The PDK used here is ASAP7 with modified .lib files: the timing, capacitance and power values were changed, while the .lef, .gds and wire RC files are unchanged. All results below are for the modified .lib, and differ from what the original PDK gives.

--- src/rtl/alu_multiciclo.sv ---
// alu_multiciclo: registered multicycle ALU for the execute stage.
// Single-cycle ops (logic, add/sub, compares) finish at the accepting edge.
// MUL/MULHU use a shift-add multiplier and DIVU/REMU a restoring divider.
// Both run one step per cycle for WIDTH cycles, then spend a FIN cycle writing the result.
// The divider is only built when the ALU_DIV_EN macro is defined.
// Without it, 1010/1011 behave as unused opcodes (single-cycle, result 0).
//
// Ports:
//   clk        rising-edge clock
//   reset      asynchronous active-high reset
//   start      request; sampled only while busy=0
//   Ope1/Ope2  operands, captured on an accepted start
//   AluOp      4-bit operation select, captured on an accepted start
//   Resultado  registered result; holds until the next done
//   zero       registered Resultado==0
//   overflow   registered signed overflow of ADD/SUB
//   div0       registered divide-by-zero flag for DIVU/REMU
//   busy       multicycle operation in progress
//   done       one-cycle pulse; result outputs valid
module alu_multiciclo #(
  parameter int unsigned WIDTH = 32
) (
  input  logic             clk,
  input  logic             reset,
  input  logic             start,
  input  logic [WIDTH-1:0] Ope1,
  input  logic [WIDTH-1:0] Ope2,
  input  logic [3:0]       AluOp,
  output logic [WIDTH-1:0] Resultado,
  output logic             zero,
  output logic             overflow,
  output logic             div0,
  output logic             busy,
  output logic             done
);

  localparam int unsigned CW = (WIDTH > 1) ? $clog2(WIDTH) : 1;

  typedef enum logic [1:0] {
    S_IDLE = 2'd0,
    S_MUL  = 2'd1,
`ifdef ALU_DIV_EN
    S_DIV  = 2'd2,
`endif
    S_FIN  = 2'd3
  } state_t;

  state_t           state, state_next;
  logic [CW-1:0]    cnt;
  logic [WIDTH-1:0] acc_hi, acc_lo, opb;
  logic             hi_sel, div0_pend;

  logic [WIDTH-1:0] sum, diff, alu_res, fin_res;
  logic             alu_ovf, start_mul, start_div, last_step;
  logic [WIDTH:0]   mul_sum;
`ifdef ALU_DIV_EN
  logic [WIDTH:0]   div_shift, div_diff;
  logic             div_ge;
`endif

  // Single-cycle datapath
  always_comb begin
    sum     = Ope1 + Ope2;
    diff    = Ope1 - Ope2;
    alu_res = '0;
    alu_ovf = 1'b0;
    case (AluOp)
      4'b0000: alu_res = Ope1 & Ope2;
      4'b0001: alu_res = Ope1 | Ope2;
      4'b0010: begin
        alu_res = sum;
        alu_ovf = (Ope1[WIDTH-1] == Ope2[WIDTH-1]) && (sum[WIDTH-1] != Ope1[WIDTH-1]);
      end
      4'b0011: alu_res = Ope1 ^ Ope2;
      4'b0100: alu_res = ~(Ope1 | Ope2);
      4'b0101: alu_res = {{(WIDTH-1){1'b0}}, (Ope1 < Ope2)};
      4'b0110: begin
        alu_res = diff;
        alu_ovf = (Ope1[WIDTH-1] != Ope2[WIDTH-1]) && (diff[WIDTH-1] != Ope1[WIDTH-1]);
      end
      4'b0111: alu_res = {{(WIDTH-1){1'b0}}, ($signed(Ope1) < $signed(Ope2))};
      default: alu_res = '0;
    endcase
  end

  always_comb begin
    start_mul = start && (AluOp[3:1] == 3'b100);
`ifdef ALU_DIV_EN
    start_div = start && (AluOp[3:1] == 3'b101);
`else
    start_div = 1'b0;
`endif
    last_step = (cnt == CW'(WIDTH - 1));
    // The MULHU/REMU result sits in acc_hi and the MUL/DIVU result in acc_lo.
    // AluOp[0] picks between them.
    fin_res   = hi_sel ? acc_hi : acc_lo;
    // Shift-add step: conditionally add B to the high half, then shift the whole product right.
    mul_sum   = {1'b0, acc_hi} + (acc_lo[0] ? {1'b0, opb} : '0);
  end

`ifdef ALU_DIV_EN
  // Restoring step: the partial remainder shifts in the next dividend bit.
  // A missing borrow means the trial subtraction fits.
  // Divisor 0 yields all-ones quotient and remainder = dividend.
  always_comb begin
    div_shift = {acc_hi, acc_lo[WIDTH-1]};
    div_diff  = div_shift - {1'b0, opb};
    div_ge    = ~div_diff[WIDTH];
  end
`endif

  // State register
  always_ff @(posedge clk or posedge reset) begin
    if (reset) state <= S_IDLE;
    else       state <= state_next;
  end

  // Next-state logic
  always_comb begin
    state_next = state;
    case (state)
      S_IDLE: begin
        if (start_mul) state_next = S_MUL;
`ifdef ALU_DIV_EN
        else if (start_div) state_next = S_DIV;
`endif
      end
      S_MUL:   if (last_step) state_next = S_FIN;
`ifdef ALU_DIV_EN
      S_DIV:   if (last_step) state_next = S_FIN;
`endif
      S_FIN:   state_next = S_IDLE;
      default: state_next = S_IDLE;
    endcase
  end

  // Output logic
  always_comb begin
    busy = (state != S_IDLE);
  end

  // Datapath and result registers
  always_ff @(posedge clk or posedge reset) begin
    if (reset) begin
      Resultado <= '0;
      zero      <= 1'b1;
      overflow  <= 1'b0;
      div0      <= 1'b0;
      done      <= 1'b0;
      cnt       <= '0;
      acc_hi    <= '0;
      acc_lo    <= '0;
      opb       <= '0;
      hi_sel    <= 1'b0;
      div0_pend <= 1'b0;
    end else begin
      done <= 1'b0;
      case (state)
        S_IDLE: begin
          if (start_mul || start_div) begin
            acc_hi    <= '0;
            acc_lo    <= Ope1;
            opb       <= Ope2;
            hi_sel    <= AluOp[0];
            cnt       <= '0;
            div0_pend <= start_div && (Ope2 == '0);
          end else if (start) begin
            Resultado <= alu_res;
            zero      <= (alu_res == '0);
            overflow  <= alu_ovf;
            div0      <= 1'b0;
            done      <= 1'b1;
          end
        end
        S_MUL: begin
          {acc_hi, acc_lo} <= {mul_sum, acc_lo[WIDTH-1:1]};
          cnt <= last_step ? '0 : cnt + 1'b1;
        end
`ifdef ALU_DIV_EN
        S_DIV: begin
          acc_hi <= div_ge ? div_diff[WIDTH-1:0] : div_shift[WIDTH-1:0];
          acc_lo <= {acc_lo[WIDTH-2:0], div_ge};
          cnt    <= last_step ? '0 : cnt + 1'b1;
        end
`endif
        S_FIN: begin
          Resultado <= fin_res;
          zero      <= (fin_res == '0);
          overflow  <= 1'b0;
          div0      <= div0_pend;
          done      <= 1'b1;
        end
        default: ;
      endcase
    end
  end

endmodule

--- config.mk ---
export PLATFORM = asap7
export DESIGN_NAME = alu_multiciclo
export DESIGN_NICKNAME = d
export VERILOG_FILES = /design/src/rtl/alu_multiciclo.sv
export SDC_FILE = /design/constraint.sdc
export NUM_CORES = 1
export LEC_CHECK = 0
export ABC_AREA = 1
export BUFFER_PORTS_ARGS = -buffer_cell BUFx4_ASAP7_75t_R
export CORE_MARGIN = 1
export CORE_UTILIZATION = 53
export CORNER = TC
export CTS_CLUSTER_SIZE = 14
export DETAILED_ROUTE_END_ITERATION = 16
export PLACE_DENSITY = 0.8
export SLEW_MARGIN = 20
export SYNTH_ARGS = -nofsm -noshare
export SYNTH_HDL_FRONTEND = slang
export SYNTH_SLANG_ARGS = --single-unit
export TC_NLDM_LIB_FILES = /design/modified/asap7sc7p5t_AO_RVT_TT_nldm_211120.lib /design/modified/asap7sc7p5t_INVBUF_RVT_TT_nldm_220122.lib /design/modified/asap7sc7p5t_OA_RVT_TT_nldm_211120.lib /design/modified/asap7sc7p5t_SIMPLE_RVT_TT_nldm_211120.lib /design/modified/asap7sc7p5t_SEQ_RVT_TT_nldm_220123.lib
--- constraint.sdc ---
# times in ps, capacitances in fF
create_clock -name clk -period 780 [get_ports clk]
set_clock_uncertainty 5 [all_clocks]
set_input_delay 156 -clock clk [delete_from_list [all_inputs] [get_ports clk]]
set_output_delay 156 -clock clk [all_outputs]
set_load 1 [all_outputs]
--- asap7_excerpts/config.mk ---
# From asap7/config.mk (excerpt)
# A value set with ?= is a default, which the design's own settings replace.
export DONT_USE_CELLS          = *x1p*_ASAP7* *xp*_ASAP7*
export DONT_USE_CELLS          += SDF* ICG*
export MIN_ROUTING_LAYER       ?= M2
export MIN_CLK_ROUTING_LAYER   ?= M4
export MAX_ROUTING_LAYER       ?= M7
--- asap7_excerpts/tech.lef ---
# From asap7/lef/asap7_tech_1x_201209.lef (excerpt)
LAYER M1
  TYPE ROUTING ;
  DIRECTION VERTICAL ;
  PITCH 0.036 ;
  WIDTH 0.018 ;
END M1
LAYER M2
  TYPE ROUTING ;
  DIRECTION HORIZONTAL ;
  WIDTH 0.018 ;
  PITCH 0.045 0.036 ;
END M2
LAYER M3
  TYPE ROUTING ;
  DIRECTION VERTICAL ;
  PITCH 0.036 ;
  WIDTH 0.018 ;
END M3
LAYER M4
  TYPE ROUTING ;
  DIRECTION HORIZONTAL ;
  PITCH 0.048 ;
  WIDTH 0.024 ;
END M4
LAYER M5
  TYPE ROUTING ;
  DIRECTION VERTICAL ;
  PITCH 0.048 ;
  WIDTH 0.024 ;
END M5
LAYER M6
  TYPE ROUTING ;
  DIRECTION HORIZONTAL ;
  PITCH 0.064 ;
  WIDTH 0.032 ;
END M6
LAYER M7
  TYPE ROUTING ;
  DIRECTION VERTICAL ;
  PITCH 0.064 ;
  WIDTH 0.032 ;
  TYPE ROUTING ;
  DIRECTION VERTICAL ;
END M7
# From asap7/lef/asap7sc7p5t_28_R_1x_220121a.lef (excerpt)
SITE asap7sc7p5t
  CLASS CORE ;
  SIZE 0.054 BY 0.270 ;
END asap7sc7p5t
--- asap7_excerpts/setRC.tcl ---
# From asap7/setRC.tcl (excerpt)
# Resistance in kohm and capacitance in fF, per um of wire. Final timing uses extracted values instead.
set_layer_rc -layer M2 -resistance 4.62311E-02 -capacitance 1.84542E-01
set_layer_rc -layer M3 -resistance 3.63251E-02 -capacitance 1.53955E-01
set_layer_rc -layer M4 -resistance 2.03083E-02 -capacitance 1.89434E-01
set_layer_rc -layer M5 -resistance 1.93005E-02 -capacitance 1.71593E-01
set_layer_rc -layer M6 -resistance 1.18619E-02 -capacitance 1.76146E-01
set_layer_rc -layer M7 -resistance 1.25311E-02 -capacitance 1.47030E-01
set_wire_rc -signal -resistance 3.23151E-02 -capacitance 1.73323E-01
set_wire_rc -clock -resistance 5.13971E-02 -capacitance 1.44549E-01
--- asap7_excerpts/modified/cells.lib ---
/* modified .lib (not the original values) */
/* Excerpt of the modified library that the flow read. Cells: for some kinds of gate, the type with
   the most instances after synthesis of the first run. Some cells of the worst setup path after
   synthesis of the first run are included. Delay tables are given for some arcs of that path, cut
   to the rows and columns near its slews and loads. Of an arc's conditions, only those that set its
   delay on the path are kept. Further tables are examples, with their first few index points only.
   All files have the units and conditions of the first. Everything else is left out. */
/* /design/modified/asap7sc7p5t_AO_RVT_TT_nldm_211120.lib (modified) */
library (asap7sc7p5t_AO_RVT_TT_nldm_211120) {
  delay_model : table_lookup;
  capacitive_load_unit (1,ff);
  leakage_power_unit : "1pW";
  time_unit : "1ps";
  voltage_unit : "1V";
  nom_voltage : 0.7;
  lu_table_template (delay_template_7x7_x1) {
    variable_1 : input_net_transition;
    variable_2 : total_output_net_capacitance;
  }
  power_lut_template (power_template_7x7_x1) {
    variable_1 : input_transition_time;
    variable_2 : total_output_net_capacitance;
  }
  cell (AO21x1_ASAP7_75t_R) {
    area : 0.08748;
    leakage_power () {
      value : 67.9465;
    }
    pin (Y) {
      direction : output;
      function : "(A1 * A2) + (B)";
      internal_power () {
        related_pin : "B";
        when : "(!A1 * !A2)";
        rise_power (power_template_7x7_x1) {
          index_1 ("5, 10, 20");
          index_2 ("0.72, 1.44");
          values ( \
            "0.103093, 0.107229", \
            "0.0988502, 0.102752", \
            "0.0946927, 0.0979809" \
          );
        }
      }
    }
    pin (A1) {
      direction : input;
      capacitance : 0.539344;
      rise_capacitance : 0.539344;
      fall_capacitance : 0.531055;
    }
    pin (A2) {
      direction : input;
      capacitance : 0.552919;
      rise_capacitance : 0.552919;
      fall_capacitance : 0.552522;
    }
    pin (B) {
      direction : input;
      capacitance : 0.553615;
      rise_capacitance : 0.547575;
      fall_capacitance : 0.553615;
    }
  }
  cell (AOI21x1_ASAP7_75t_R) {
    area : 0.11664;
    pin (Y) {
      direction : output;
      function : "(!A1 * !B) + (!A2 * !B)";
      timing () {
        related_pin : "B";
        timing_sense : negative_unate;
        timing_type : combinational;
        when : "(A1 * !A2)";
        cell_rise (delay_template_7x7_x1) {
          index_1 ("5, 10, 20, 40, 80");
          index_2 ("0.72, 1.44, 2.88");
          values ( \
            "5.24081, 6.71655, 9.60998", \
            "5.99459, 7.4971, 10.41", \
            "7.58911, 9.14078, 12.0203", \
            "9.7767, 11.8791, 15.3443", \
            "12.6984, 15.4957, 20.1641" \
          );
        }
      }
    }
    pin (A1) {
      direction : input;
      capacitance : 1.07914;
      rise_capacitance : 1.06587;
      fall_capacitance : 1.07914;
    }
    pin (A2) {
      direction : input;
      capacitance : 0.93439;
      rise_capacitance : 0.93439;
      fall_capacitance : 0.933591;
    }
    pin (B) {
      direction : input;
      capacitance : 1.10034;
      rise_capacitance : 1.10034;
      fall_capacitance : 1.09843;
    }
  }
}
/* /design/modified/asap7sc7p5t_INVBUF_RVT_TT_nldm_220122.lib (modified) */
library (asap7sc7p5t_INVBUF_RVT_TT_nldm_211120) {
  lu_table_template (delay_template_7x7_x1) {
    variable_1 : input_net_transition;
    variable_2 : total_output_net_capacitance;
  }
  cell (BUFx2_ASAP7_75t_R) {
    area : 0.0729;
    leakage_power () {
      value : 94.1339;
    }
    pin (Y) {
      direction : output;
      function : "A";
      timing () {
        related_pin : "A";
        timing_sense : positive_unate;
        timing_type : combinational;
        cell_rise (delay_template_7x7_x1) {
          index_1 ("5, 10, 20");
          index_2 ("1.44, 2.88");
          values ( \
            "8.74094, 10.4523", \
            "9.65848, 11.3339", \
            "11.3259, 13.0127" \
          );
        }
      }
    }
    pin (A) {
      direction : input;
      capacitance : 0.603735;
      rise_capacitance : 0.603735;
      fall_capacitance : 0.60368;
    }
  }
  cell (INVx1_ASAP7_75t_R) {
    area : 0.04374;
    leakage_power () {
      value : 25.5794;
    }
    pin (Y) {
      direction : output;
      function : "!A";
      timing () {
        related_pin : "A";
        timing_sense : negative_unate;
        timing_type : combinational;
        cell_fall (delay_template_7x7_x1) {
          index_1 ("10, 20, 40");
          index_2 ("0.72, 1.44");
          values ( \
            "3.85651, 5.0798", \
            "5.05305, 6.68715", \
            "6.6345, 8.9113" \
          );
        }
      }
    }
    pin (A) {
      direction : input;
      capacitance : 0.669522;
      rise_capacitance : 0.669522;
      fall_capacitance : 0.669219;
    }
  }
}
/* /design/modified/asap7sc7p5t_OA_RVT_TT_nldm_211120.lib (modified) */
library (asap7sc7p5t_OA_RVT_TT_nldm_211120) {
  lu_table_template (delay_template_7x7_x1) {
    variable_1 : input_net_transition;
    variable_2 : total_output_net_capacitance;
  }
  cell (OAI21x1_ASAP7_75t_R) {
    area : 0.11664;
    leakage_power () {
      value : 107.865;
    }
    pin (Y) {
      direction : output;
      function : "(!A1 * !A2) + (!B)";
      timing () {
        related_pin : "A2";
        timing_sense : negative_unate;
        timing_type : combinational;
        cell_rise (delay_template_7x7_x1) {
          index_1 ("5, 10");
          index_2 ("0.72, 1.44, 2.88");
          values ( \
            "5.26942, 6.71583, 9.58627", \
            "5.96236, 7.4128, 10.2934" \
          );
        }
      }
    }
    pin (A1) {
      direction : input;
      capacitance : 1.346;
      rise_capacitance : 1.346;
      fall_capacitance : 1.32743;
    }
    pin (A2) {
      direction : input;
      capacitance : 1.15252;
      rise_capacitance : 1.15252;
      fall_capacitance : 1.15243;
    }
    pin (B) {
      direction : input;
      capacitance : 1.51333;
      rise_capacitance : 1.51075;
      fall_capacitance : 1.51333;
    }
  }
}
/* /design/modified/asap7sc7p5t_SIMPLE_RVT_TT_nldm_211120.lib (modified) */
library (asap7sc7p5t_SIMPLE_RVT_TT_nldm_211120) {
  lu_table_template (delay_template_7x7_x1) {
    variable_1 : input_net_transition;
    variable_2 : total_output_net_capacitance;
  }
  power_lut_template (power_template_7x7_x1) {
    variable_1 : input_transition_time;
    variable_2 : total_output_net_capacitance;
  }
  cell (AND2x2_ASAP7_75t_R) {
    area : 0.08748;
    leakage_power () {
      value : 103.352;
    }
    pin (Y) {
      direction : output;
      function : "(A * B)";
      internal_power () {
        related_pin : "B";
        rise_power (power_template_7x7_x1) {
          index_1 ("5, 10");
          index_2 ("1.44, 2.88, 5.76");
          values ( \
            "0.169844, 0.177533, 0.185407", \
            "0.166564, 0.174168, 0.182222" \
          );
        }
      }
    }
    pin (A) {
      direction : input;
      capacitance : 0.454326;
      rise_capacitance : 0.454326;
      fall_capacitance : 0.441897;
    }
    pin (B) {
      direction : input;
      capacitance : 0.494743;
      rise_capacitance : 0.494463;
      fall_capacitance : 0.494743;
    }
  }
  cell (AND3x1_ASAP7_75t_R) {
    area : 0.08748;
    pin (Y) {
      direction : output;
      function : "(A * B * C)";
      timing () {
        related_pin : "C";
        timing_sense : positive_unate;
        timing_type : combinational;
        cell_rise (delay_template_7x7_x1) {
          index_1 ("10, 20");
          index_2 ("0.72, 1.44");
          values ( \
            "14.3278, 16.5358", \
            "15.3611, 17.5633" \
          );
        }
      }
    }
    pin (A) {
      direction : input;
      capacitance : 0.55437;
      rise_capacitance : 0.553756;
      fall_capacitance : 0.55437;
    }
    pin (B) {
      direction : input;
      capacitance : 0.519834;
      rise_capacitance : 0.519834;
      fall_capacitance : 0.508635;
    }
    pin (C) {
      direction : input;
      capacitance : 0.519153;
      rise_capacitance : 0.519153;
      fall_capacitance : 0.50692;
    }
  }
  cell (FAx1_ASAP7_75t_R) {
    area : 0.20412;
    leakage_power () {
      value : 207.945;
    }
    pin (CON) {
      direction : output;
      function : "(!A * !B) + (!A * !CI) + (!B * !CI)";
      timing () {
        related_pin : "CI";
        timing_sense : negative_unate;
        timing_type : combinational;
        when : "(!A * B)";
        cell_rise (delay_template_7x7_x1) {
          index_1 ("20, 40");
          index_2 ("0.72, 1.44, 2.88");
          values ( \
            "19.3959, 24.3456, 33.9341", \
            "24.7655, 29.8905, 39.4835" \
          );
        }
      }
    }
    pin (SN) {
      direction : output;
      function : "(A * B * !CI) + (A * !B * CI) + (!A * B * CI) + (!A * !B * !CI)";
    }
    pin (A) {
      direction : input;
      capacitance : 2.13754;
      rise_capacitance : 2.13325;
      fall_capacitance : 2.13754;
    }
    pin (B) {
      direction : input;
      capacitance : 2.33615;
      rise_capacitance : 2.33516;
      fall_capacitance : 2.33615;
    }
    pin (CI) {
      direction : input;
      capacitance : 1.74852;
      rise_capacitance : 1.74599;
      fall_capacitance : 1.74852;
    }
  }
  cell (NAND2x1_ASAP7_75t_R) {
    area : 0.08748;
    leakage_power () {
      value : 93.0602;
    }
    pin (Y) {
      direction : output;
      function : "(!A) + (!B)";
      timing () {
        related_pin : "B";
        timing_sense : negative_unate;
        timing_type : combinational;
        cell_fall (delay_template_7x7_x1) {
          index_1 ("10, 20, 40");
          index_2 ("0.72, 1.44, 2.88");
          values ( \
            "5.13055, 6.47293, 9.08113", \
            "6.43595, 8.25854, 11.1798", \
            "8.12933, 10.6465, 14.5953" \
          );
        }
      }
    }
    pin (A) {
      direction : input;
      capacitance : 1.02979;
      rise_capacitance : 1.02979;
      fall_capacitance : 0.99213;
    }
    pin (B) {
      direction : input;
      capacitance : 1.02994;
      rise_capacitance : 1.0284;
      fall_capacitance : 1.02994;
    }
  }
  cell (NOR2x1_ASAP7_75t_R) {
    area : 0.08748;
    leakage_power () {
      value : 45.9552;
    }
    pin (Y) {
      direction : output;
      function : "(!A * !B)";
      timing () {
        related_pin : "A";
        timing_sense : negative_unate;
        timing_type : combinational;
        cell_rise (delay_template_7x7_x1) {
          index_1 ("5, 10, 20");
          index_2 ("0.72, 1.44, 2.88");
          values ( \
            "7.40693, 9.64603, 14.0571", \
            "8.60691, 10.8637, 15.2977", \
            "10.5121, 13.0233, 17.4811" \
          );
        }
      }
    }
    pin (A) {
      direction : input;
      capacitance : 1.37186;
      rise_capacitance : 1.32033;
      fall_capacitance : 1.37186;
    }
    pin (B) {
      direction : input;
      capacitance : 1.39354;
      rise_capacitance : 1.39354;
      fall_capacitance : 1.39015;
    }
  }
  cell (OR3x1_ASAP7_75t_R) {
    area : 0.08748;
    leakage_power () {
      value : 78.0413;
    }
    pin (Y) {
      direction : output;
      function : "(A) + (B) + (C)";
      timing () {
        related_pin : "C";
        timing_sense : positive_unate;
        timing_type : combinational;
        cell_fall (delay_template_7x7_x1) {
          index_1 ("5, 10, 20");
          index_2 ("0.72, 1.44");
          values ( \
            "26.8422, 30.2743", \
            "27.911, 31.364", \
            "29.916, 33.3641" \
          );
        }
      }
    }
    pin (A) {
      direction : input;
      capacitance : 0.573764;
      rise_capacitance : 0.573764;
      fall_capacitance : 0.57173;
    }
    pin (B) {
      direction : input;
      capacitance : 0.53647;
      rise_capacitance : 0.525491;
      fall_capacitance : 0.53647;
    }
    pin (C) {
      direction : input;
      capacitance : 0.536748;
      rise_capacitance : 0.524744;
      fall_capacitance : 0.536748;
    }
  }
  cell (TIEHIx1_ASAP7_75t_R) {
    area : 0.04374;
    leakage_power () {
      value : 0.745308;
    }
    pin (H) {
      direction : output;
      function : "1";
    }
  }
  cell (XOR2x2_ASAP7_75t_R) {
    area : 0.16038;
    leakage_power () {
      value : 241.688;
    }
    pin (Y) {
      direction : output;
      function : "(A * !B) + (!A * B)";
      timing () {
        related_pin : "B";
        timing_sense : positive_unate;
        timing_type : combinational;
        when : "!A";
        cell_fall (delay_template_7x7_x1) {
          index_1 ("5, 10");
          index_2 ("5.76, 11.52");
          values ( \
            "22.9421, 29.5025", \
            "23.7983, 30.3586" \
          );
        }
      }
    }
    pin (A) {
      direction : input;
      capacitance : 0.920837;
      rise_capacitance : 0.839147;
      fall_capacitance : 0.920837;
    }
    pin (B) {
      direction : input;
      capacitance : 0.972031;
      rise_capacitance : 0.972031;
      fall_capacitance : 0.964337;
    }
  }
}
/* /design/modified/asap7sc7p5t_SEQ_RVT_TT_nldm_220123.lib (modified) */
library (asap7sc7p5t_SEQ_RVT_TT_nldm_220123) {
  lu_table_template (delay_template_7x7) {
    variable_1 : input_net_transition;
    variable_2 : total_output_net_capacitance;
  }
  power_lut_template (passive_power_template_7x1) {
    variable_1 : input_transition_time;
  }
  cell (DFFASRHQNx1_ASAP7_75t_R) {
    area : 0.37908;
    leakage_power () {
      value : 282.784;
    }
    pin (QN) {
      direction : output;
      function : "IQN";
      timing () {
        related_pin : "CLK";
        timing_sense : non_unate;
        timing_type : rising_edge;
        cell_rise (delay_template_7x7) {
          index_1 ("5, 10");
          index_2 ("0.72, 1.44, 2.88");
          values ( \
            "25.643, 28.2363, 32.5008", \
            "26.5053, 29.0978, 33.3652" \
          );
        }
      }
    }
    pin (CLK) {
      direction : input;
      capacitance : 0.50456;
      rise_capacitance : 0.50456;
      fall_capacitance : 0.502595;
      internal_power () {
        when : "(!D * !RESETN * !SETN * !QN)";
        rise_power (passive_power_template_7x1) {
          index_1 ("5, 10, 20");
          values ( \
            "0.248323, 0.24562, 0.241082" \
          );
        }
      }
    }
    pin (D) {
      direction : input;
      capacitance : 0.61223;
      rise_capacitance : 0.61223;
      fall_capacitance : 0.609043;
    }
    pin (RESETN) {
      direction : input;
      capacitance : 0.806371;
      rise_capacitance : 0.806371;
      fall_capacitance : 0.803683;
    }
    pin (SETN) {
      direction : input;
      capacitance : 1.1766;
      rise_capacitance : 1.17419;
      fall_capacitance : 1.1766;
    }
    ff (IQN,IQNN) {
      clear : "!SETN";
      clocked_on : "CLK";
      next_state : "!D";
      preset : "!RESETN";
    }
  }
}
Results with the modified .lib:
# --- Word level (Yosys, flattened, before mapping) ---
# Index checks and enable logic that the tools add are counted.
word_totals:
  register_bits: 140
  latchBits: 0
  ram_bits: 0
  rom_bits: 0
  input_bits: 71
  output_inout_bits: 37
  wordCells: 83
  n_memories: 0
classes:
  n_addsub: 4
  multipliers: 0
  div: 0
  magnitude_cmp: 2
  n_eq_ne: 19
  shift: 0
  mux: 29
  bitwise: 4
  n_reduce_logical: 14
ops:
  columns: ["operator", "n"]
  rows:
  - ["32-bit case mux with 8 select lines", 1]
  - ["32-bit two-way mux", 6]
  - ["32-bit case mux with 2 select lines", 3]
  - ["32-bit zero test", 2]
  - ["32-bit < comparator", 2]
  - ["32-bit by 32-bit adder with 33-bit output", 1]
  - ["32-bit adder", 1]
  - ["32-bit bitwise AND", 1]
  - ["32-bit NOT", 1]
  - ["32-bit bitwise OR", 1]
  - ["32-bit subtractor", 1]
  - ["32-bit bitwise XOR", 1]
  - ["4-bit by 3-bit equality test with 1-bit output, second input constant", 4]
  - ["5-bit two-way mux", 2]
  - ["1-bit case mux with 2 select lines", 5]
  - ["5-bit case mux with 2 select lines", 1]
  - ["4-bit by 2-bit equality test with 1-bit output, second input constant", 2]
  - ["1-bit two-way mux", 8]
  - ["2-bit inequality test, second input constant", 4]
  - ["2-bit AND reduction", 3]
  - ["2-bit nonzero test", 3]
  - ["5-bit by 1-bit adder with 5-bit output, second input constant", 1]
  - ["5-bit equality test, second input constant", 1]
  - ["4-bit by 1-bit equality test with 1-bit output, second input constant", 1]
  - ["11 further kinds", 16]

# --- Logic depth before layout (Yosys ltp) ---
# Gate-level depths: netlist of the first run.
depth:
  depth_word: 7
  depth_mapped: 21
  depth_no_buf: 20

# --- Worst setup path after synthesis of the first run ---
# OpenSTA, ideal clock, no wires.
synth_path:
  path_type: "input -> register"
  start: "input port Ope1[20]"
  end: "register zero"
  setup_ps: 9.2
  t_arrival_ps: 375.7
  required_ps: 765.8
  setup_slack_ps: 390.1
  path_stages: 17
  path_buffers: 0
  path_cell_list: "XOR2x2 > AOI21x1 > AND2x2 > AND3x1 > NAND2x1 > OAI21x1 > AOI221x1 > FAx1 > INVx1 > AO32x1 > OR3x1 > AOI21x1 > AND3x1 > AND2x2 > AND2x2 > NAND2x1 > AOI21x1"
synth_via:
  elab_chain_cells: 7
  elab_cells_between_ends: 13
  classes_between: "add/sub (2); order compare (2); mux (4); bitwise (4); reduce/logical (1)"
synth_lines:
  columns: ["element", "line", "source"]
  rows:
  - ["from (decl)", "26", "input logic [WIDTH-1:0] Ope1,"]
  - ["branches (longest 2 deep; another with 32-bit subtractor)", null, null]
  - ["32-bit case mux with 8 select lines *", "67", "case (AluOp)"]
  - ["32-bit zero test *", "169", "zero <= (alu_res == '0);"]
  - ["1-bit two-way mux *", "167", "end else if (start) begin"]
  - ["1-bit two-way mux *", "160", "if (start_mul || start_div) begin"]
  - ["1-bit case mux with 2 select lines *", "158", "case (state)"]
  - ["to (signal assigned)", "169", null]
  - ["to (signal assigned)", "188", "zero <= (fin_res == '0);"]
  - ["to (decl)", "30", "output logic zero,"]
# Every way passes the cells marked *. The select of a mux whose other input is x is not followed.
# A chain may end at the register's enable or synchronous reset.

# --- Worst setup path in the final report of the first run ---
layout_path:
  start: "input port AluOp[1]"
  end: "register Resultado[17]"
layout_via:
  elab_chain_cells: 5
  elab_cells_between_ends: 16
  classes_between: "eq/ne (9); mux (4); reduce/logical (3)"
layout_lines:
  columns: ["element", "line", "source"]
  rows:
  - ["from (decl)", "28", "input logic [3:0] AluOp,"]
  - ["4-bit by 3-bit equality test with 1-bit output (tied with other cells)", "67", null]
  - ["32-bit case mux with 8 select lines", "67", null]
  - ["32-bit two-way mux", "167", null]
  - ["32-bit two-way mux", "160", null]
  - ["32-bit case mux with 2 select lines", "158", null]
  - ["to (signal assigned)", "168", "Resultado <= alu_res;"]
  - ["to (signal assigned)", "187", "Resultado <= fin_res;"]
  - ["to (decl)", "29", "output logic [WIDTH-1:0] Resultado,"]
# Parallel ways exist; a longest one is shown, timed or not. The select of a mux whose other input is x is not followed.

# --- Cells and area after synthesis of the first run, for the excerpt's cell types ---
synth_cells_by_type:
  columns: ["lib_cell", "n", "area_um2"]
  rows:
  - ["INVx1", 377, 16.490]
  - ["AO21x1", 289, 25.282]
  - ["AND2x2", 248, 21.695]
  - ["NAND2x1", 206, 18.021]
  - ["AOI21x1", 189, 22.045]
  - ["OAI21x1", 152, 17.729]
  - ["DFFASRHQNx1", 139, 52.692]
  - ["NOR2x1", 104, 9.098]
  - ["BUFx2", 91, 6.634]
  - ["AND3x1", 67, 5.861]
  - ["XOR2x2", 56, 8.981]
  - ["OR3x1", 5, 0.437]
  - ["FAx1", 4, 0.816]
  - ["TIEHIx1", 1, 0.044]
  - ["other types (32)", 311, 39.833]
  - ["total", 2239, 245.658]

# --- Worst setup path after synthesis of the first run, arc by arc ---
# OpenSTA, ideal clock, no wires.
synth_launch:
  path_type: "input -> register"
  port_arrival_ps: 156.0
synth_path_arcs:
  columns: ["lib_cell", "arc", "edges", "input_slew_ps", "fanout", "load_cap_fF", "arc_delay_ps"]
  rows:
  - ["XOR2x2", "B -> Y", "fall -> fall", 0.0, 9, 8.75, 25.5]
  - ["AOI21x1", "B -> Y", "fall -> rise", 22.9, 3, 1.58, 9.8]
  - ["AND2x2", "A -> Y", "rise -> rise", 12.0, 3, 2.14, 13.6]
  - ["AND3x1", "A -> Y", "rise -> rise", 8.7, 3, 3.41, 20.8]
  - ["NAND2x1", "B -> Y", "rise -> fall", 20.8, 1, 1.15, 7.6]
  - ["OAI21x1", "A2 -> Y", "fall -> rise", 8.7, 2, 1.96, 8.3]
  - ["AOI221x1", "B2 -> Y", "rise -> fall", 12.7, 2, 2.58, 13.1]
  - ["FAx1", "CI -> CON", "fall -> rise", 23.2, 1, 0.67, 19.9]
  - ["INVx1", "A -> Y", "rise -> fall", 30.0, 1, 0.40, 5.0]
  - ["AO32x1", "A2 -> Y", "fall -> fall", 5.2, 1, 0.54, 13.8]
  - ["OR3x1", "C -> Y", "fall -> fall", 5.5, 1, 1.10, 28.7]
  - ["AOI21x1", "B -> Y", "fall -> rise", 14.0, 2, 1.45, 8.2]
  - ["AND3x1", "C -> Y", "rise -> rise", 10.6, 1, 0.49, 13.7]
  - ["AND2x2", "B -> Y", "rise -> rise", 6.5, 1, 0.45, 10.3]
  - ["AND2x2", "A -> Y", "rise -> rise", 4.5, 1, 1.03, 10.9]
  - ["NAND2x1", "A -> Y", "rise -> fall", 6.0, 1, 0.93, 5.3]
  - ["AOI21x1", "A2 -> Y", "fall -> rise", 6.2, 1, 0.61, 5.2]
synth_capture:
  t_arrival_ps: 375.7
  required_ps: 765.8
  setup_slack_ps: 390.1

Results with the modified .lib:
==> impl_results.md, run 1 <==
- Outcome: complete, no violations
- Commonest register cell after synthesis: DFFASRHQNx1_ASAP7_75t_R
- Clock insertion delay at the later pin of the skew report: about 45 ps
- FF+latch count, synth: approximately 140
- Final net count: 2480
- Worst flop-to-flop path endpoint: Resultado[17]
- Largest family of logic cells by synthesized area: compound AO/OA/AOI/OAI gates
- Share of the synthesized area in compound gates (AO/OA/AOI/OAI): 0.372
- Share of synthesized cell area in full adder, half adder and majority cells: 0.00493
- Hold Violations, Final: 0
- Maximum operating frequency: 2420 MHz
- Hold path endpoint: acc_lo[25]
- GR Overflow Total: 0
- Average via count per standard cell: just over 8
- Sinks on Clock Net: 139
- Count of endpoints failing setup in the final report: 0
- Num CTS Buffers: 17
- Worst reg-to-reg path cell count: 6
- RSZ-0062 raised after global routing: no
- Total number of yosys warnings: 1
- Die area: between 500 and 600 µm²
- Placed Cells incl. Taps: 2544
- Pin count of the biggest net entering global routing: between 90 and 100
- Wirelength, routed: 7100 µm
- Cell taking the most area after synthesis: DFFASRHQNx1_ASAP7_75t_R
- XOR/XNOR Fraction of Synth Area: 0.0572
- Pleak: 144 nW
- Worst Hold Class: reg -> reg
- Post-detailed-route wirelength per cell: 2.76 µm
- Starting utilization of the core area: 0.536
- Share of the cycle needed by the critical path after routing: 0.530
- Post-synthesis simple-gate area fraction: 0.246
- Leading cell type in the layout, fill and taps excluded: INVx1_ASAP7_75t_R
- Relative slew slack: 0.382
- CP max FO: 32
- Final HPWL DP: 5680 µm
- Startpoint of the most critical hold path: acc_lo[25]
- Sum of negative setup slack: 0 ps
- Post-CTS setup buffers: 0
- Number of levels the H-tree was split into: 4
- Total global routing track utilization: 0.152
- Part of the Yosys area used for sequential elements: 0.214
- Root buf cell: BUFx8_ASAP7_75t_R
- Drt pass-1 iters: 4
- Reg2reg start: state[1]
- Iter 0 DRT Violations: 506
- Antenna diodes: 0
- Largest buffer count on any clock path: 2
- Final std cell area, no fill: between 200 and 300 µm²
- Placement Setup Slack: 339 ps
- Unique masters post-synth: 46
- Clock-pin slew on the worst setup and hold paths: roughly 6.4 ps
- Routed Antenna Nets: 0
- Flop-to-flop setup slack: 404 ps
- Residual DRC count: 0
- Worst hold slack across all endpoints: 23.1 ps
- CP Class: in -> reg
- Post-cts resize count: 0
- Vias in the first global route: ~19000
- Cells taking the most area after synthesis: DFFASRHQNx1_ASAP7_75t_R 21%, AO21x1_ASAP7_75t_R 10%, AOI21x1_ASAP7_75t_R 9.0%, AND2x2_ASAP7_75t_R 8.8%, NAND2x1_ASAP7_75t_R 7.3%
- Worst IR Drop VDD: 3.39 mV
- Count of cells along the worst hold path: 1
- GPL Wtd Cong: 0.674
- Fraction of final layout cells sized beyond drive strength 1: 0.253
- Synthesized instance count: between 2000 and 2500
- DR vias: 21200
- Number of cells in the finished layout apart from fillers: 2575
- Crit path setup slack, layout: about 370 ps
- First-pass GRT wire length: 10400 µm
- Core region area: 458 µm²
- Worst-Margin Slew: 198 ps
- Per-instance average area after synthesis: between 0.1 and 0.15 µm²
- Critical Path RT: 801 ps
- Share of Yosys cell area claimed by the top area cell type: 0.214
- Post-Syn Area: 246 µm²
- Startpoint kind of the worst setup timing path: input port
- I/O pin cnt: 108
- P per Cell Area: just under 8000 nW/µm²
- Area Overhead vs Synth: 9.01%
- Async set-or-reset flop fraction in the synthesized netlist: 1.00
- Die Y: roughly 24 µm
- Arrival time worst endpoint: 434 ps
- Max Transition Viols Final: 0
- Most used cells in the layout excluding fill and tap cells: 376 x INVx1_ASAP7_75t_R, 289 x AO21x1_ASAP7_75t_R, 248 x AND2x2_ASAP7_75t_R
- Number of violations of the max-capacitance limit: 0
- Die W: about 24 µm
- Final period demand of the worst path: a little over 400 ps
- CTS tree: built
- Hold-fix buffers, CTS: 0
- Port-buffer cells: 106
- Num rows: 79
- Area of placed instances: between 200 and 300 µm²
- Kind of end point of the critical path: register
-- synthesized netlist by cell type, drive strengths merged (2+ instances only) --
cell,count
AO221,27
AOI221,7
AO22,6
MAJ,3
DFFASRHQN,139
AO32,38
AOI21,189
OR3,5
INV,395
OA22,3
BUF,105
AO31,2
OA211,26
OAI22,15
OA21,61
XOR2,60
AOI211,13
AND4,6
NAND2,215
AND3,68
AO21,289
FA,4
AND2,258
NOR2,105
NAND3,5
AND5,4
OAI21,152
AOI22,8
XNOR2,27
-- critical path, cell delays in order --
cell and delay (ps):
BUFx4_ASAP7_75t_R 14, NOR2x1_ASAP7_75t_R 9, AO21x1_ASAP7_75t_R 31, INVx1_ASAP7_75t_R 7, AND2x2_ASAP7_75t_R 23, NOR2x1_ASAP7_75t_R 91
INVx1_ASAP7_75t_R 61, OA22x2_ASAP7_75t_R 23, OAI21x1_ASAP7_75t_R 3
-- per-layer routing --
| metal | wire length, µm | track usage | vias up |
|---|---|---|---|
| M7 | 0 | 0 | - |
| M6 | 6 | 0 | 0 |
| M5 | 327 | 0.0469 | 6 |
| M4 | 1200 | 0.0576 | 271 |
| M3 | 3480 | 0.312 | 2014 |
| M2 | 2090 | 0.325 | 11300 |
| M1 | - | - | 7557 |
-- sequential cells by signal, indices dropped and copies added (netlist names) --
signal and cells:
Resultado 32, acc_hi 32, acc_lo 32, opb 32, cnt 5, state 2
done 1, hi_sel 1, overflow 1, zero 1
-- where the power goes --
group          internal (mW)  switching, mW  leakage (nW)  total (mW)
Clock                  0.134          0.124          6.81       0.259
Combinational          0.655          0.688           113        1.34
Sequential             0.358          0.114          23.8       0.472
Total                   1.15          0.926           144        2.07
-- through the flow --
stage                util  total power, mW
floorplan               -             1.65
global placement    0.566             1.77
detailed placement  0.567             1.79
CTS                 0.584             2.06
global route        0.584             2.13
finish              0.584             2.07
-- cells by family (layout without fill, tap and decap cells) --
group / after synthesis / in the layout
compound gates: 836 / 836
xor+xnor: 87 / 87
fa+ha+maj: 7 / 7
buf+inv: 500 / 540
flops: 139 / 139
other cells: 2 / 140
simple gates: 668 / 668
-- final cells by class --
class,instances,area (µm²)
Fill cell,2440,191
Multi-Input combinational cell,1598,167
Sequential cell,139,52.7
Inverter,395,17.6
Timing Repair Buffer,114,12.0
Tie cell,140,6.12
Clock buffer,18,5.48
Tap cell,158,4.61
Clock inverter,13,2.19
-- how the worst max path moves through the flow --
stage               startpoint       endpoint  slack [ps]  cells past startpoint
detailed placement    AluOp[1]  Resultado[22]         339                      9
CTS                   AluOp[1]  Resultado[17]         378                      9
global route          AluOp[1]  Resultado[17]         363                      9
global placement      AluOp[1]  Resultado[22]         340                      9
floorplan                reset           zero         364                      1
finish                AluOp[1]  Resultado[17]         366                      9
(Power assumes the default switching activity.)
==> run 2, diff against run 1 <==
- PLACE_DENSITY: 0.8 -> 0.83
- clock period: 780 -> 380 ps (I/O delays scaled with it)
Results with the modified .lib:
==> run 2 against run 1 <==
First-iteration DRC count is 3.2% lower. Critical path depth is 10 higher. Worst hold slack hardly changed. Setup slack worse by 300 ps. Register-to-register slack worse by 270 ps. Sequential cell count stayed put. Sequential power is 100% higher. Combinational power is 110% higher. Sequential share of layout area is 0.075 points lower. Global-route usage hardly changed.
==> impl_results.md, run 2 (same netlist as run 1, synthesis figures left out) <==
- Sinks on Clock Net: 139 (unchanged)
- Vias in the first global route: 18900 (+0.58%)
- Relative slew slack: 0.608 (+0.227)
- Routed Antenna Nets: 0 (unchanged)
- Root buf cell: BUFx8_ASAP7_75t_R
- Total area of multi-input combinational cells: 167 µm² (unchanged)
- Post-detailed-route wirelength per cell: 2.75 µm (-0.33%)
- M3 wire len: 3500 µm (+0.52%)
- Die W: 23.5 µm (unchanged)
- Area used by sequential logic in the layout: 52.7 µm² (unchanged)
- Delay-heaviest family, CP: simple AND/OR/NAND/NOR gates
- Kind of end point of the critical path: register
- Placement Setup Slack: 36.2 ps (-303 ps)
- Share of the cycle needed by the critical path after routing: 0.820
- Fraction of power consumed by the clock network: 0.126 (about the same)
- Net switching power: 1.90 mW (+110%)
- Clock-pin slew on the worst setup and hold paths: 7 ps (about the same)
- Final net count: 2497 (+0.69%)
- Pin count of the biggest net entering global routing: 56 (-40%)
- Proportion of power drawn by combinational gates: 0.649 (about the same)
- Hold-fix buffers, CTS: 0 (unchanged)
- Port-buffer cells: 106 (unchanged)
- Residual DRC count: 0 (unchanged)
- Maximum operating frequency: 3210 MHz
- Post-CTS setup buffers: 0 (unchanged)
- CTS tree: built
- DR vias: 21200 (+0.17%)
- Count of endpoints failing setup in the final report: 0 (unchanged)
- Antenna diodes: 0 (unchanged)
- Critical Path RT: 402 ps (-398 ps)
- Worst IR Drop VDD: 6.19 mV (+82%)
- Max stage delay on crit path: 30 ps (-62 ps)
- Clock insertion delay at the later pin of the skew report: 43 ps (-2 ps)
- Hold Violations, Final: 0 (unchanged)
- Leading cell type in the layout, fill and taps excluded: INVx1_ASAP7_75t_R
- Fraction of power spent switching nets: 0.446 (about the same)
- Arrival time worst endpoint: 334 ps (-100 ps)
- Post-cts resize count: 0 (unchanged)
- CP Class: in -> reg
- Wire length on M2: 2040 µm (-2.4%)
- Worst-Margin Slew: 125 ps (-72.5 ps)
- Sum of negative setup slack: 0 ps (unchanged)
- Crit path setup slack, layout: 68.3 ps (-298 ps)
- Die Y: 23.5 µm (unchanged)
- Final HPWL DP: 5770 µm (+1.4%)
- Critical Path Slowest Stage Cell: OR3x1_ASAP7_75t_R
- First-pass GRT wire length: 10500 µm (+0.44%)
- Number of levels the H-tree was split into: 4 (unchanged)
- Post-Route Utilization: 0.586 (+0.00223)
- Starting utilization of the core area: 0.536 (unchanged)
- Fraction of final layout cells sized beyond drive strength 1: 0.259 (+0.00552)
- Cell internal pwr: 2.36 mW (+110%)
- Area Overhead vs Synth: 9.42%
- Total global routing track utilization: 0.152 (+0.000344)
- Num rows: 79 (unchanged)
- Largest buffer count on any clock path: 2 (unchanged)
- Cells along the critical path: BUFx4 -> XOR2x2 -> INVx2 -> NAND2x1 -> INVx1 -> AND3x1 -> NAND2x1 -> OAI21x1 -> AOI221x1 -> FAx1 -> INVx1 -> AO32x1 -> OR3x1 -> AOI21x1 -> AND3x1 -> AND2x2 -> AND2x2 -> NAND2x1 -> AOI21x1
- Average via count per standard cell: 8.18 (-0.52%)
- P per Cell Area: 15900 nW/µm² (+100%)
- Number of violations of the max-capacitance limit: 0 (unchanged)
- Core region area: 458 µm² (unchanged)
- Max Transition Viols Final: 0 (unchanged)
- Sequential share of power: 0.225 (-0.003)
- Worst Hold Class: reg -> reg
- Wirelength, routed: 7120 µm (+0.37%)
- Post-route total power: 4.26 mW (+110%)
- Drt pass-1 iters: 5 (+1)
- Iter 0 DRT Violations: 490 (-3.2%)
- Outcome: complete, no violations
- Num CTS Buffers: 17 (unchanged)
- Number of filler cells placed in the layout: 2326 (-4.7%)
- Pleak: 145 nW (+0.85%)
- Startpoint kind of the worst setup timing path: input port
- RSZ-0062 raised after global routing: no
- Most used cells in the layout excluding fill and tap cells: 376 x INVx1_ASAP7_75t_R, 289 x AO21x1_ASAP7_75t_R, 248 x AND2x2_ASAP7_75t_R
- Amount of wire on M4 after detailed routing: 1220 µm (+1.8%)
- Number of buffer and inverter instances along the worst setup path: 4 (+1)
- Die area: 554 µm² (unchanged)
- CP max FO: 8 (-75%)
- Final period demand of the worst path: 312 ps
- GPL Wtd Cong: 0.702 (+4.1%)
- I/O pin cnt: 108 (unchanged)
- Top cell by count, worst path: NAND2x1_ASAP7_75t_R
- GR Overflow Total: 0 (unchanged)
## run 2: cell types whose count changed in the layout (fill, tap and decap cells not counted)
cell	delta
INVx6_ASAP7_75t_R	+1
BUFx3_ASAP7_75t_R	+20
BUFx12f_ASAP7_75t_R	-2
BUFx6f_ASAP7_75t_R	-1
BUFx8_ASAP7_75t_R	+1
CKINVDCx6p67_ASAP7_75t_R	-1
## run 2: layout make-up
cell class	instances	share of cell area
tap	158	0.0171
inverter	395	0.0655
timing repair buffer	131	0.0486
clock inverter	13	0.00727
clock buffer	19	0.0210
tie	140	0.0228
multi-input combinational	1598	0.622
sequential	139	0.196
## run 2: metrics by stage
stage | instance area [µm²] | instances | hold slack [ps]
floorplan | 252 | 2377 | 21.6
global placement | 261 | 2561 | 22.4
detailed placement | 261 | 2561 | 22.8
CTS | 269 | 2593 | 22.7
global route | 269 | 2593 | 23.5
finish | 269 | 2593 | 23.1
## run 2: worst register-to-register path, delay by kind of cell (launching register included)
kind	cells	stage delay (ps)
AND/OR/NAND/NOR	3	69
AO/OA/AOI/OAI	4	66
buffers and inverters	3	58
flip-flops	1	45
## run 2: worst paths after layout
check                      cells past startpoint            end          start  slack (ps)
max in group asynchronous                      3        opb[25]          reset         234
hold / removal                                 1  Resultado[29]  Resultado[29]          23
setup reg to reg                              10   Resultado[4]       state[1]         134
hold reg to reg                                1  Resultado[29]  Resultado[29]          23
min in group asynchronous                      2      acc_hi[4]          reset          55
setup / recovery                              19           zero       Ope1[24]          68
## run 2: per-layer routing
| metal | vias to the layer above | track usage | share of wire |
|---|---|---|---|
| M7 | - | 0 | 0 |
| M6 | 0 | 0 | 0.00098 |
| M5 | 6 | 0.0528 | 0.051 |
| M4 | 284 | 0.0472 | 0.17 |
| M3 | 2059 | 0.315 | 0.49 |
| M2 | 11300 | 0.328 | 0.29 |
| M1 | 7592 | - | - |
## run 2: power groups by stage
stage                     registers, mW  logic, mW  clock network [mW]
after detailed placement          0.952       2.73                   0
after CTS                         0.950       2.74               0.536
after floorplan                   0.894       2.49                   0
after global placement            0.949       2.69                   0
after global routing              0.967       2.86               0.551
final                             0.957       2.77               0.538
==> run 3, diff against run 2 <==
- PLACE_DENSITY: 0.83 -> 0.8
- clock period: 380 -> 300 ps (I/O delays scaled with it)
Results with the modified .lib:
==> run 3 against run 2 <==
Critical path depth down 1. Non-clock buffer count up 121. Design area increased by 4.0%. Core utilization increased by 2.4 points. Worst hold slack got worse by 5.7 ps. Global-route usage fell by 0.42 points. Cell count up 4.7%. Combinational power grew 28%. Sequential share of layout area fell by 0.76 points. Via count rose by 1.5%.
==> impl_results.md, run 3 (same netlist as run 1, synthesis figures left out) <==
- Top cell by count, worst path: AND2x2_ASAP7_75t_R
- GR Overflow Total: 0 (unchanged)
- Post-Route Utilization: 0.610 (+0.0237)
- Share of the cycle needed by the critical path after routing: 0.920
- Leading cell type in the layout, fill and taps excluded: INVx1_ASAP7_75t_R
- Port-buffer cells: 106 (unchanged)
- Total global routing track utilization: 0.148 (-0.00422)
- Critical Path Slowest Stage Cell: OR3x1_ASAP7_75t_R
- Number of cells in the finished layout apart from fillers: 2714 (+4.7%)
- Die W: 23.5 µm (unchanged)
- Worst-Margin Slew: 164 ps (+38.5 ps)
- Amount of wire on M4 after detailed routing: 1150 µm (-5.7%)
- Final net count: 2618 (+4.8%)
- Outcome: complete, no violations
- Pleak: 156 nW (+7.3%)
- Drt pass-1 iters: 4 (-1)
- Num rows: 79 (unchanged)
- Number of levels the H-tree was split into: 4 (unchanged)
- First-pass GRT wire length: 10300 µm (-1.5%)
- Number of violations of the max-capacitance limit: 0 (unchanged)
- Vias in the first global route: 19200 (+1.5%)
- Hold Violations, Final: 0 (unchanged)
- Count of endpoints failing setup in the final report: 0 (unchanged)
- Iter 0 DRT Violations: 520 (+6.1%)
- Worst hold slack across all endpoints: 17.4 ps (-5.69 ps)
- Antenna diodes: 0 (unchanged)
- Critical Path RT: 325 ps (-77 ps)
- P per Cell Area: 19300 nW/µm² (+22%)
- Fraction of final layout cells sized beyond drive strength 1: 0.294 (+0.0351)
- Root buf cell: BUFx8_ASAP7_75t_R
- CP max FO: 5 (-3)
- Final HPWL DP: 5740 µm (-0.45%)
- Relative slew slack: 0.488 (-0.120)
- Max Transition Viols Final: 0 (unchanged)
- Number of buffer and inverter instances along the worst setup path: 2 (-2)
- Die area: 554 µm² (unchanged)
- Die Y: 23.5 µm (unchanged)
- Sinks on Clock Net: 139 (unchanged)
- Kind of end point of the critical path: register
- Hold-fix buffers, CTS: 0 (unchanged)
- Wirelength, routed: 6900 µm (-3.2%)
- Num CTS Buffers: 17 (unchanged)
- Final period demand of the worst path: 276 ps
- Area Overhead vs Synth: 13.9%
- Pin count of the biggest net entering global routing: 91 (+63%)
- Most used cells in the layout excluding fill and tap cells: 376 x INVx1_ASAP7_75t_R, 289 x AO21x1_ASAP7_75t_R, 248 x AND2x2_ASAP7_75t_R
- DR vias: 21500 (+1.5%)
- Worst IR Drop VDD: 11.1 mV (+79%)
- Placed Cells incl. Taps: 2682 (+4.7%)
- Worst Hold Class: in -> async
- Maximum operating frequency: 3620 MHz
- Core region area: 458 µm² (unchanged)
- Clock-pin slew on the worst setup and hold paths: 7 ps (about the same)
- Post-detailed-route wirelength per cell: 2.54 µm (-7.5%)
- Wire length on M2: 2020 µm (-1.1%)
- Clock insertion delay at the later pin of the skew report: 51 ps (+7 ps)
- Average via count per standard cell: 7.93 (-3.1%)
- Starting utilization of the core area: 0.536 (unchanged)
- CP Class: in -> reg
- Post-route total power: 5.41 mW (+27%)
- Cells along the critical path: BUFx4 -> XNOR2x2 -> AND2x2 -> AND2x2 -> AND3x1 -> NAND2x1 -> OAI21x1 -> AOI221x1 -> FAx1 -> INVx1 -> AO32x1 -> OR3x1 -> AOI21x1 -> AND3x1 -> AND2x2 -> AND2x2 -> NAND2x1 -> AOI21x1
- Residual DRC count: 0 (unchanged)
- Max stage delay on crit path: 30 ps (about the same)
- GPL Wtd Cong: 0.650 (-7.4%)
- Post-cts resize count: 0 (unchanged)
- I/O pin cnt: 108 (unchanged)
- CTS tree: built
- Delay-heaviest family, CP: simple AND/OR/NAND/NOR gates
- Sum of negative setup slack: 0 ps (unchanged)
- Topmost layer with routed signal wires: M7
- RSZ-0062 raised after global routing: no
- Startpoint kind of the worst setup timing path: input port
- Post-CTS setup buffers: 0 (unchanged)
- Largest buffer count on any clock path: 2 (unchanged)
- Number of filler cells placed in the layout: 2331 (+0.21%)
- M3 wire len: 3480 µm (-0.52%)
- Routed Antenna Nets: 0 (unchanged)
- Arrival time worst endpoint: 302 ps (-33 ps)
==> run 3: cell count changes in the layout (fill, tap and decap cells not counted), sizes merged <==
cell,delta
BUF,+124
CKINVDC,-1
INV,-2
==> run 3: routing by layer <==
metal  global-route usage  up-vias
M1                      -     7836
M2                  0.327    11400
M3                  0.314     2001
M4                 0.0411      229
M5                 0.0357        4
M6                      0        2
M7               0.000803        -
==> run 3: final cells by class <==
type,instances,area (µm²),area share
clock buffers,22,6.27,0.0224
flip-flops and latches,139,52.7,0.188
multi-input cells,1598,167,0.597
inverters,395,17.6,0.0630
repair buffers,252,23.9,0.0856
clock inverters,10,1.34,0.00480
tie cells,140,6.12,0.0219
well taps,158,4.61,0.0165
==> run 3: where the power goes <==
part	leakage [nW]	switching (mW)	internal [mW]
Combinational	125	1.80	1.74
Clock	7.33	0.295	0.383
Sequential	23.8	0.263	0.931
==> run 3: stage by stage <==
step	area (µm²)	worst slack [ps]
after floorplan	252	6.11
after global placement	272	-10.1
after detailed placement	272	-11.1
after CTS	280	26.2
after global routing	280	18.8
final	280	24.0
==> run 3: worst paths after layout <==
path,from,end,slack [ps],cells past startpoint
worst max-delay path,Ope2[21],zero,24,18
worst min-delay path,reset,acc_hi[12],17,2
worst max register to register,acc_lo[0],acc_hi[29],53,14
worst min register to register,acc_lo[25],acc_lo[25],23,1
max in group asynchronous,reset,zero,182,3
min in group clk,Ope2[0],opb[0],20,2
